**config.mk**
```make
export PLATFORM = ihp-sg13g2
export DESIGN_NAME = sat_round_pipe
export DESIGN_NICKNAME = d
export VERILOG_FILES = /design/src/rtl/sat_pkg.sv /design/src/rtl/sat_round_stage.sv /design/src/rtl/sat_round_pipe.sv
export SDC_FILE = /design/constraint.sdc
export NUM_CORES = 1
export LEC_CHECK = 0
export BUFFER_PORTS_ARGS = -buffer_cell sg13g2_buf_2
export CORE_ASPECT_RATIO = 1.5
export CORE_UTILIZATION = 55
export DETAILED_ROUTE_END_ITERATION = 10
export PLACE_DENSITY = 0.9
export SLEW_MARGIN = 20
export SYNTH_ARGS = -nofsm -noshare
export SYNTH_HDL_FRONTEND = slang
export SYNTH_HIERARCHICAL = 1
export SYNTH_SLANG_ARGS = --single-unit
```
**constraint.sdc**
```tcl
create_clock -name clk -period 1.9 [get_ports clk]
set_input_delay 0.285 -clock clk [delete_from_list [all_inputs] [get_ports clk]]
set_output_delay 0.285 -clock clk [all_outputs]
set_load 0.05 [all_outputs]
```
**src/rtl/sat_pkg.sv**
```systemverilog
// Shared types and helpers for the saturating requantiser.
// Latency: n/a (package only).
// Backpressure: n/a (package only).
package sat_pkg;

    // Rounding selections carried alongside each sample; code 3 behaves as truncate.
    typedef enum logic [1:0] {
        RND_TRUNC     = 2'd0,
        RND_HALF_UP   = 2'd1,
        RND_HALF_EVEN = 2'd2,
        RND_TRUNC_ALT = 2'd3
    } rnd_mode_e;

    // Clamp a sign-extended value into the signed range of an out_w-bit result.
    // The caller keeps the low out_w bits.
    function automatic logic signed [63:0] sat_clamp(input logic signed [63:0] value,
                                                     input int out_w);
        logic signed [63:0] hi;
        logic signed [63:0] lo;
        hi = (64'sd1 <<< (out_w - 1)) - 64'sd1;
        lo = -hi - 64'sd1;
        if (value > hi)
            return hi;
        else if (value < lo)
            return lo;
        else
            return value;
    endfunction

    // True when value does not fit in a signed out_w-bit result.
    function automatic logic sat_overflow(input logic signed [63:0] value,
                                          input int out_w);
        logic signed [63:0] hi;
        logic signed [63:0] lo;
        hi = (64'sd1 <<< (out_w - 1)) - 64'sd1;
        lo = -hi - 64'sd1;
        return (value > hi) || (value < lo);
    endfunction

endpackage

```
**src/rtl/sat_round_stage.sv**
```systemverilog
// Combinational round-and-arithmetic-shift of one signed sample.
// Latency: 0 cycles (pure logic).
// Backpressure: none; the caller decides when to register the result.
module sat_round_stage
    import sat_pkg::*;
#(
    parameter int IN_W  = 24,
    parameter int SHIFT = 8
) (
    input  logic signed [IN_W-1:0] x,
    input  logic        [1:0]      mode,
    output logic signed [IN_W:0]   y
);

    generate
        if (SHIFT == 0) begin : g_pass
            // No fractional bits are discarded, so every mode is an identity.
            logic [1:0] unused_mode;
            assign unused_mode = mode;
            assign y = {x[IN_W-1], x};
        end else begin : g_round
            localparam logic signed [IN_W:0] HALF = (IN_W+1)'(1) <<< (SHIFT - 1);
            logic signed [IN_W:0] xe;
            logic signed [IN_W:0] add;
            logic signed [IN_W:0] sum;

            // Add the rounding bias one bit wider than the input so the carry never wraps.
            always_comb begin
                xe = {x[IN_W-1], x};
                case (rnd_mode_e'(mode))
                    RND_HALF_UP:   add = HALF;
                    // Ties go to the even kept value: bias is HALF-1 plus the kept LSB.
                    RND_HALF_EVEN: add = x[SHIFT] ? HALF : HALF - (IN_W+1)'(1);
                    default:       add = '0;
                endcase
                sum = xe + add;
                y   = sum >>> SHIFT;
            end
        end
    endgenerate

endmodule

```
**src/rtl/sat_round_pipe.sv**
```systemverilog
// Requantiser: round/shift a signed sample, saturate to OUT_W, keep sticky per-channel clamp flags.
// Latency: 2 cycles from accepted input to out_valid; 1 sample/cycle when unstalled.
// Backpressure: single global enable (~out_valid | out_ready) freezes both stages; in_ready mirrors it.
// Optional: define SAT_ROUND_PIPE_STATS_EN to add the 32-bit saturating sat_count output.
module sat_round_pipe
    import sat_pkg::*;
#(
    parameter int IN_W   = 24,
    parameter int OUT_W  = 16,
    parameter int SHIFT  = 8,
    parameter int NUM_CH = 4,
    parameter int CH_W   = 2
) (
    input  logic                    clk,
    input  logic                    rst,
    input  logic                    in_valid,
    output logic                    in_ready,
    input  logic signed [IN_W-1:0]  in_data,
    input  logic        [CH_W-1:0]  in_ch,
    input  logic        [1:0]       rnd_mode,
    output logic                    out_valid,
    input  logic                    out_ready,
    output logic signed [OUT_W-1:0] out_data,
    output logic        [CH_W-1:0]  out_ch,
    output logic                    out_sat,
    output logic        [NUM_CH-1:0] sat_flags,
    input  logic        [NUM_CH-1:0] clr_flags
`ifdef SAT_ROUND_PIPE_STATS_EN
    ,
    output logic        [31:0]      sat_count
`endif
);

    logic                   en;
    logic                   out_xfer;
    logic signed [IN_W:0]   rs_y;
    logic                   s1_valid;
    logic signed [IN_W:0]   s1_y;
    logic        [CH_W-1:0] s1_ch;
    logic signed [63:0]     s1_wide;
    logic [NUM_CH-1:0]      set_vec;

    assign en       = ~out_valid | out_ready;
    assign in_ready = en;
    assign out_xfer = out_valid & out_ready;
    assign s1_wide  = 64'(s1_y);

    sat_round_stage #(
        .IN_W  (IN_W),
        .SHIFT (SHIFT)
    ) u_round (
        .x    (in_data),
        .mode (rnd_mode),
        .y    (rs_y)
    );

    // Stage 1: capture the rounded, shifted sample; an idle input advances as a bubble.
    always_ff @(posedge clk or posedge rst) begin
        if (rst) begin
            s1_valid <= 1'b0;
            s1_y     <= '0;
            s1_ch    <= '0;
        end else if (en) begin
            s1_valid <= in_valid;
            if (in_valid) begin
                s1_y  <= rs_y;
                s1_ch <= in_ch;
            end
        end
    end

    // Stage 2: saturate into the output register; data only changes when a real sample arrives.
    always_ff @(posedge clk or posedge rst) begin
        if (rst) begin
            out_valid <= 1'b0;
            out_data  <= '0;
            out_ch    <= '0;
            out_sat   <= 1'b0;
        end else if (en) begin
            out_valid <= s1_valid;
            if (s1_valid) begin
                out_data <= OUT_W'(sat_clamp(s1_wide, OUT_W));
                out_sat  <= sat_overflow(s1_wide, OUT_W);
                out_ch   <= s1_ch;
            end
        end
    end

    // Decode which flag a clamped output transfer sets; out-of-range tags match no bit.
    always_comb begin
        set_vec = '0;
        for (int i = 0; i < NUM_CH; i++)
            set_vec[i] = out_xfer & out_sat & (out_ch == CH_W'(i));
    end

    // Sticky flags: a set in the same cycle as its clear wins so no event is lost.
    always_ff @(posedge clk or posedge rst) begin
        if (rst)
            sat_flags <= '0;
        else
            sat_flags <= (sat_flags & ~clr_flags) | set_vec;
    end

`ifdef SAT_ROUND_PIPE_STATS_EN
    // Clamp event counter: any clear restarts it (counting a coincident event), and it sticks at all-ones.
    always_ff @(posedge clk or posedge rst) begin
        if (rst)
            sat_count <= '0;
        else if (|clr_flags)
            sat_count <= {31'd0, out_xfer & out_sat};
        else if (out_xfer && out_sat && sat_count != 32'hFFFF_FFFF)
            sat_count <= sat_count + 32'd1;
    end
`endif

endmodule

```
==> impl_metrics.xml <==
<?xml version="1.0" encoding="UTF-8"?>
<metrics>
  <group name="setup_path">
    <metric name="cp_common_cell" unit="">sg13g2_buf_1</metric>
    <metric name="end_kind" unit="">register</metric>
    <metric name="required" unit="ns">2.00</metric>
    <metric name="critPathMaxStageDelay" unit="ns">0.21</metric>
    <metric name="worst-path-buf-inv" unit="">3</metric>
    <metric name="cpLargestDelayFamily" unit="">buffers and inverters</metric>
    <metric name="largest_fanout_on_the_critical_path" unit="">8</metric>
    <metric name="critPathKind" unit="">register to register</metric>
    <metric name="launching_element_type_of_the_critical_path" unit="">register</metric>
    <metric name="worst-endpoint-arrival" unit="ns">1.37</metric>
    <metric name="slowest_stage" unit="">sg13g2_dfrbpq_1</metric>
    <metric name="critical_path.cell_chain" unit="">nand2b_1, nand2_1, buf_1, buf_1, buf_1, a21oi_1, a22oi_1</metric>
  </group>
  <group name="clock_network">
    <metric name="clkTransAtPathRegs" unit="ns">0.05</metric>
    <metric name="cts.repair.resized" unit="">0</metric>
    <metric name="clk-insertion-delay-late" unit="ns">0.23</metric>
    <metric name="tritoncts_num_sinks" unit="">52</metric>
    <metric name="ctsHoldBuffers" unit="">0</metric>
    <metric name="ctsLongestPathBuffers" unit="">2</metric>
    <metric name="numCtsBuffers" unit="">9</metric>
    <metric name="htreeDepth" unit="">3</metric>
    <metric name="cts_tree" unit="">built</metric>
    <metric name="cts.root.buffer_cell" unit="">sg13g2_buf_4</metric>
    <metric name="post_cts_setup_repair_bufs" unit="">0</metric>
  </group>
  <group name="grt">
    <metric name="grt_antenna_before_repair" unit="">0</metric>
    <metric name="grt_max_degree" unit="">9</metric>
    <metric name="grt_overflow_total" unit="">0</metric>
    <metric name="grt_pass1_vias" unit="">1893</metric>
    <metric name="grt_pass1_wl" unit="um">12300</metric>
    <metric name="gr-usage-all-layers" unit="%">6.89</metric>
  </group>
  <group name="detailed_routing">
    <metric name="route.detailed.drc" unit="">0</metric>
    <metric name="first_pass_iters" unit="">4</metric>
    <metric name="routed-via-count" unit="">1899</metric>
    <metric name="dr_wl_metal3" unit="um">3170</metric>
    <metric name="detailroute.wirelength.metal4" unit="um">185</metric>
    <metric name="route.detailed.wl_per_inst" unit="um">25.2</metric>
    <metric name="metal2_layer_wirelength_in_the_final_routing" unit="um">4420</metric>
    <metric name="route.final.wire_length" unit="um">7770</metric>
    <metric name="post_drt_via_cell_ratio" unit="">6.17</metric>
    <metric name="drt_first_iter_violations" unit="">93</metric>
    <metric name="final_antenna_net_count" unit="">0</metric>
  </group>
  <group name="place">
    <metric name="port_buffers" unit="">60</metric>
    <metric name="routabilityCongestion" unit="">0.578</metric>
    <metric name="dp_hpwl" unit="um">6360</metric>
  </group>
  <group name="timing">
    <metric name="number_of_max_fanout_violations_in_the_final_report" unit="">0</metric>
    <metric name="rsz0062_at_grt" unit="">no</metric>
    <metric name="fin_setup_tns" unit="ns">0</metric>
    <metric name="timing_limited_maximum_frequency" unit="MHz">790</metric>
    <metric name="slew_violations" unit="">0</metric>
    <metric name="final.period_utilization" unit="%">66.6</metric>
    <metric name="finalHoldViolations" unit="">0</metric>
    <metric name="fin_skew" unit="ns">0.00629</metric>
    <metric name="tightestPinTransition" unit="ns">0.256</metric>
    <metric name="slew_headroom" unit="%">89.8</metric>
    <metric name="finalSetupViolations" unit="">0</metric>
    <metric name="layout_min_cycle_time" unit="ns">1.27</metric>
  </group>
  <group name="yosys">
    <metric name="synth_cells" unit="">231</metric>
    <metric name="synth.area.top_cells" unit="">sg13g2_dfrbpq_1 55%, sg13g2_mux2_1 11%, sg13g2_xnor2_1 4.7%, sg13g2_a22oi_1 4.0%, sg13g2_a21oi_1 3.5%</metric>
    <metric name="netlist.area_leader.share" unit="%">55.0</metric>
    <metric name="synthDistinctLibCells" unit="">26</metric>
    <metric name="synth_common_cells" unit="">52 x sg13g2_dfrbpq_1, 29 x sg13g2_mux2_1, 20 x sg13g2_nand2_1, 18 x sg13g2_a21oi_1, 17 x sg13g2_a22oi_1</metric>
    <metric name="synthesis.area" unit="um2">4630</metric>
    <metric name="synth_top_cell_by_area" unit="">sg13g2_dfrbpq_1</metric>
    <metric name="synth.avg_cell_area" unit="um2">20.1</metric>
    <metric name="ys_ff_latch" unit="">52</metric>
    <metric name="yosysMostFrequentCell" unit="">sg13g2_dfrbpq_1</metric>
    <metric name="yosys_warnings" unit="">4</metric>
    <metric name="seq_area_frac_synth" unit="%">55.0</metric>
    <metric name="synth-main-ff-cell" unit="">sg13g2_dfrbpq_1</metric>
    <metric name="syn-num-nets" unit="">267</metric>
  </group>
  <group name="cells_and_area">
    <metric name="layout-area-overhead-vs-synth" unit="%">13.1</metric>
    <metric name="multi_input_gate_area_in_the_final_layout" unit="um2">1790</metric>
    <metric name="nets" unit="">342</metric>
    <metric name="diodes" unit="">0</metric>
    <metric name="final_layout_size_suffix_gt1_share" unit="%">23.4</metric>
    <metric name="seq_area" unit="um2">2550</metric>
    <metric name="fillers" unit="">396</metric>
  </group>
  <group name="pwr">
    <metric name="intPower" unit="uW">2220</metric>
    <metric name="power.share.sequential" unit="%">63.6</metric>
    <metric name="pwr_density_cell" unit="nW/um2">571</metric>
    <metric name="worst_ir_drop_vdd" unit="uV">7210</metric>
    <metric name="share_clk_of_total_power" unit="%">13.3</metric>
    <metric name="power_switching" unit="uW">772</metric>
    <metric name="combinationalPowerShare" unit="%">23.1</metric>
    <metric name="total_power" unit="uW">2990</metric>
    <metric name="p_sw_share" unit="%">25.8</metric>
    <metric name="power_leakage" unit="uW">0.215</metric>
  </group>
  <group name="die">
    <metric name="std_cell_rows" unit="">29</metric>
    <metric name="dieArea" unit="um2">16200</metric>
    <metric name="core-area" unit="um2">8160</metric>
    <metric name="initial_utilization" unit="%">56.8</metric>
    <metric name="tap_cells" unit="">0</metric>
    <metric name="i_o_pins" unit="">61</metric>
    <metric name="die_h" unit="um">147</metric>
    <metric name="die_x" unit="um">110</metric>
  </group>
  <group name="status">
    <metric name="status" unit="">finished, final reports clean</metric>
  </group>
  <group name="flow_run">
    <metric name="max_cap_violations" unit="">0</metric>
  </group>
  <group name="worst_hold_path">
    <metric name="hold_class" unit="">input port to register</metric>
  </group>
</metrics>
final cells by class:
class / instances / area share, %
Clock inverter: 4 / 0.416
Timing Repair Buffer: 83 / 13.6
Clock buffer: 9 / 2.49
Inverter: 8 / 0.831
Sequential cell: 52 / 48.6
Multi-Input combinational cell: 152 / 34.1
cell families (layout without fill, tap and decap cells):
logic type / Yosys count / after routing / synth area share (%)
compound gates: 43 / 43 / 9.35
xor+xnor: 15 / 15 / 4.70
buf+inv: 27 / 104 / 6.46
flops: 52 / 52 / 55.0
mux: 30 / 30 / 11.8
simple gates: 64 / 64 / 12.7
flip-flops by register name, indices dropped and copies added (netlist names):
name	flops
s1_y	25
sat_flags	4
out_ch	2
s1_valid	1
out_data	16
s1_ch	2
out_valid	1
out_sat	1
placed cells by master, fill, tap and decap left out, drive strengths merged, types with 4 or more instances in the layout:
cell type / n
a21oi: 19
a22oi: 17
and2: 4
buf: 92
dfrbpq: 52
inv: 12
mux2: 30
nand2: 20
nand2b: 5
nand3: 9
nand4: 10
nor2: 4
nor4: 4
o21ai: 5
xnor2: 15
layer usage:
| metal | vias to the layer above | part of all wire, % | GRT usage [%] |
|---|---|---|---|
| Metal3 | 36 | 41 | 9.93 |
| Metal4 | 0 | 2.4 | 0.150 |
| Metal2 | 846 | 57 | 18.7 |
| Metal5 | - | 0 | 0 |
| Metal1 | 1017 | - | - |
path summary, 6_finish.rpt:
path	from	endpoint	slack [ns]	cells past startpoint
min reg2reg	s1_valid$_DFFE_PP0P_	out_valid$_DFFE_PP0P_	0.30	2
max reg2reg	out_valid$_DFFE_PP0P_	out_data[2]$_DFFE_PP0P_	0.63	7
max in group asynchronous	rst	s1_y[11]$_DFFE_PP0P_	1.13	4
min in group asynchronous	rst	s1_y[24]$_DFFE_PP0P_	0.48	3
min	clr_flags[0]	sat_flags[0]$_DFF_PP0_	0.24	3
max	out_valid$_DFFE_PP0P_	out_data[2]$_DFFE_PP0P_	0.63	7
power by group through the flow:
stage          Sequential (uW)  Combinational (uW)  Clock, uW
2_1_floorplan             2130                 277          0
3_3_place_gp              1910                 677          0
3_5_place_dp              1920                 697          0
4_1_cts                   1900                 700        411
5_1_grt                   1920                 743        448
6_report                  1900                 692        398
through the flow:
step	setup WS (ns)	hold slack, ns	util (%)	cell area (um2)	instances
floorplan	0.497	0.273	-	4630	231
global route	0.478	0.222	64.2	5240	308
detailed placement	0.474	0.294	62.4	5090	295
CTS	0.640	0.227	64.2	5240	308
finish	0.634	0.238	64.2	5240	308
global placement	0.499	0.281	62.4	5090	295
tightest hold or removal path, delay by kind of cell:
family          cells  cell delay, ns
compound gates      1            0.07
buf+inv             1            0.05
simple gates        1            0.03
(Power assumes the default switching activity.)
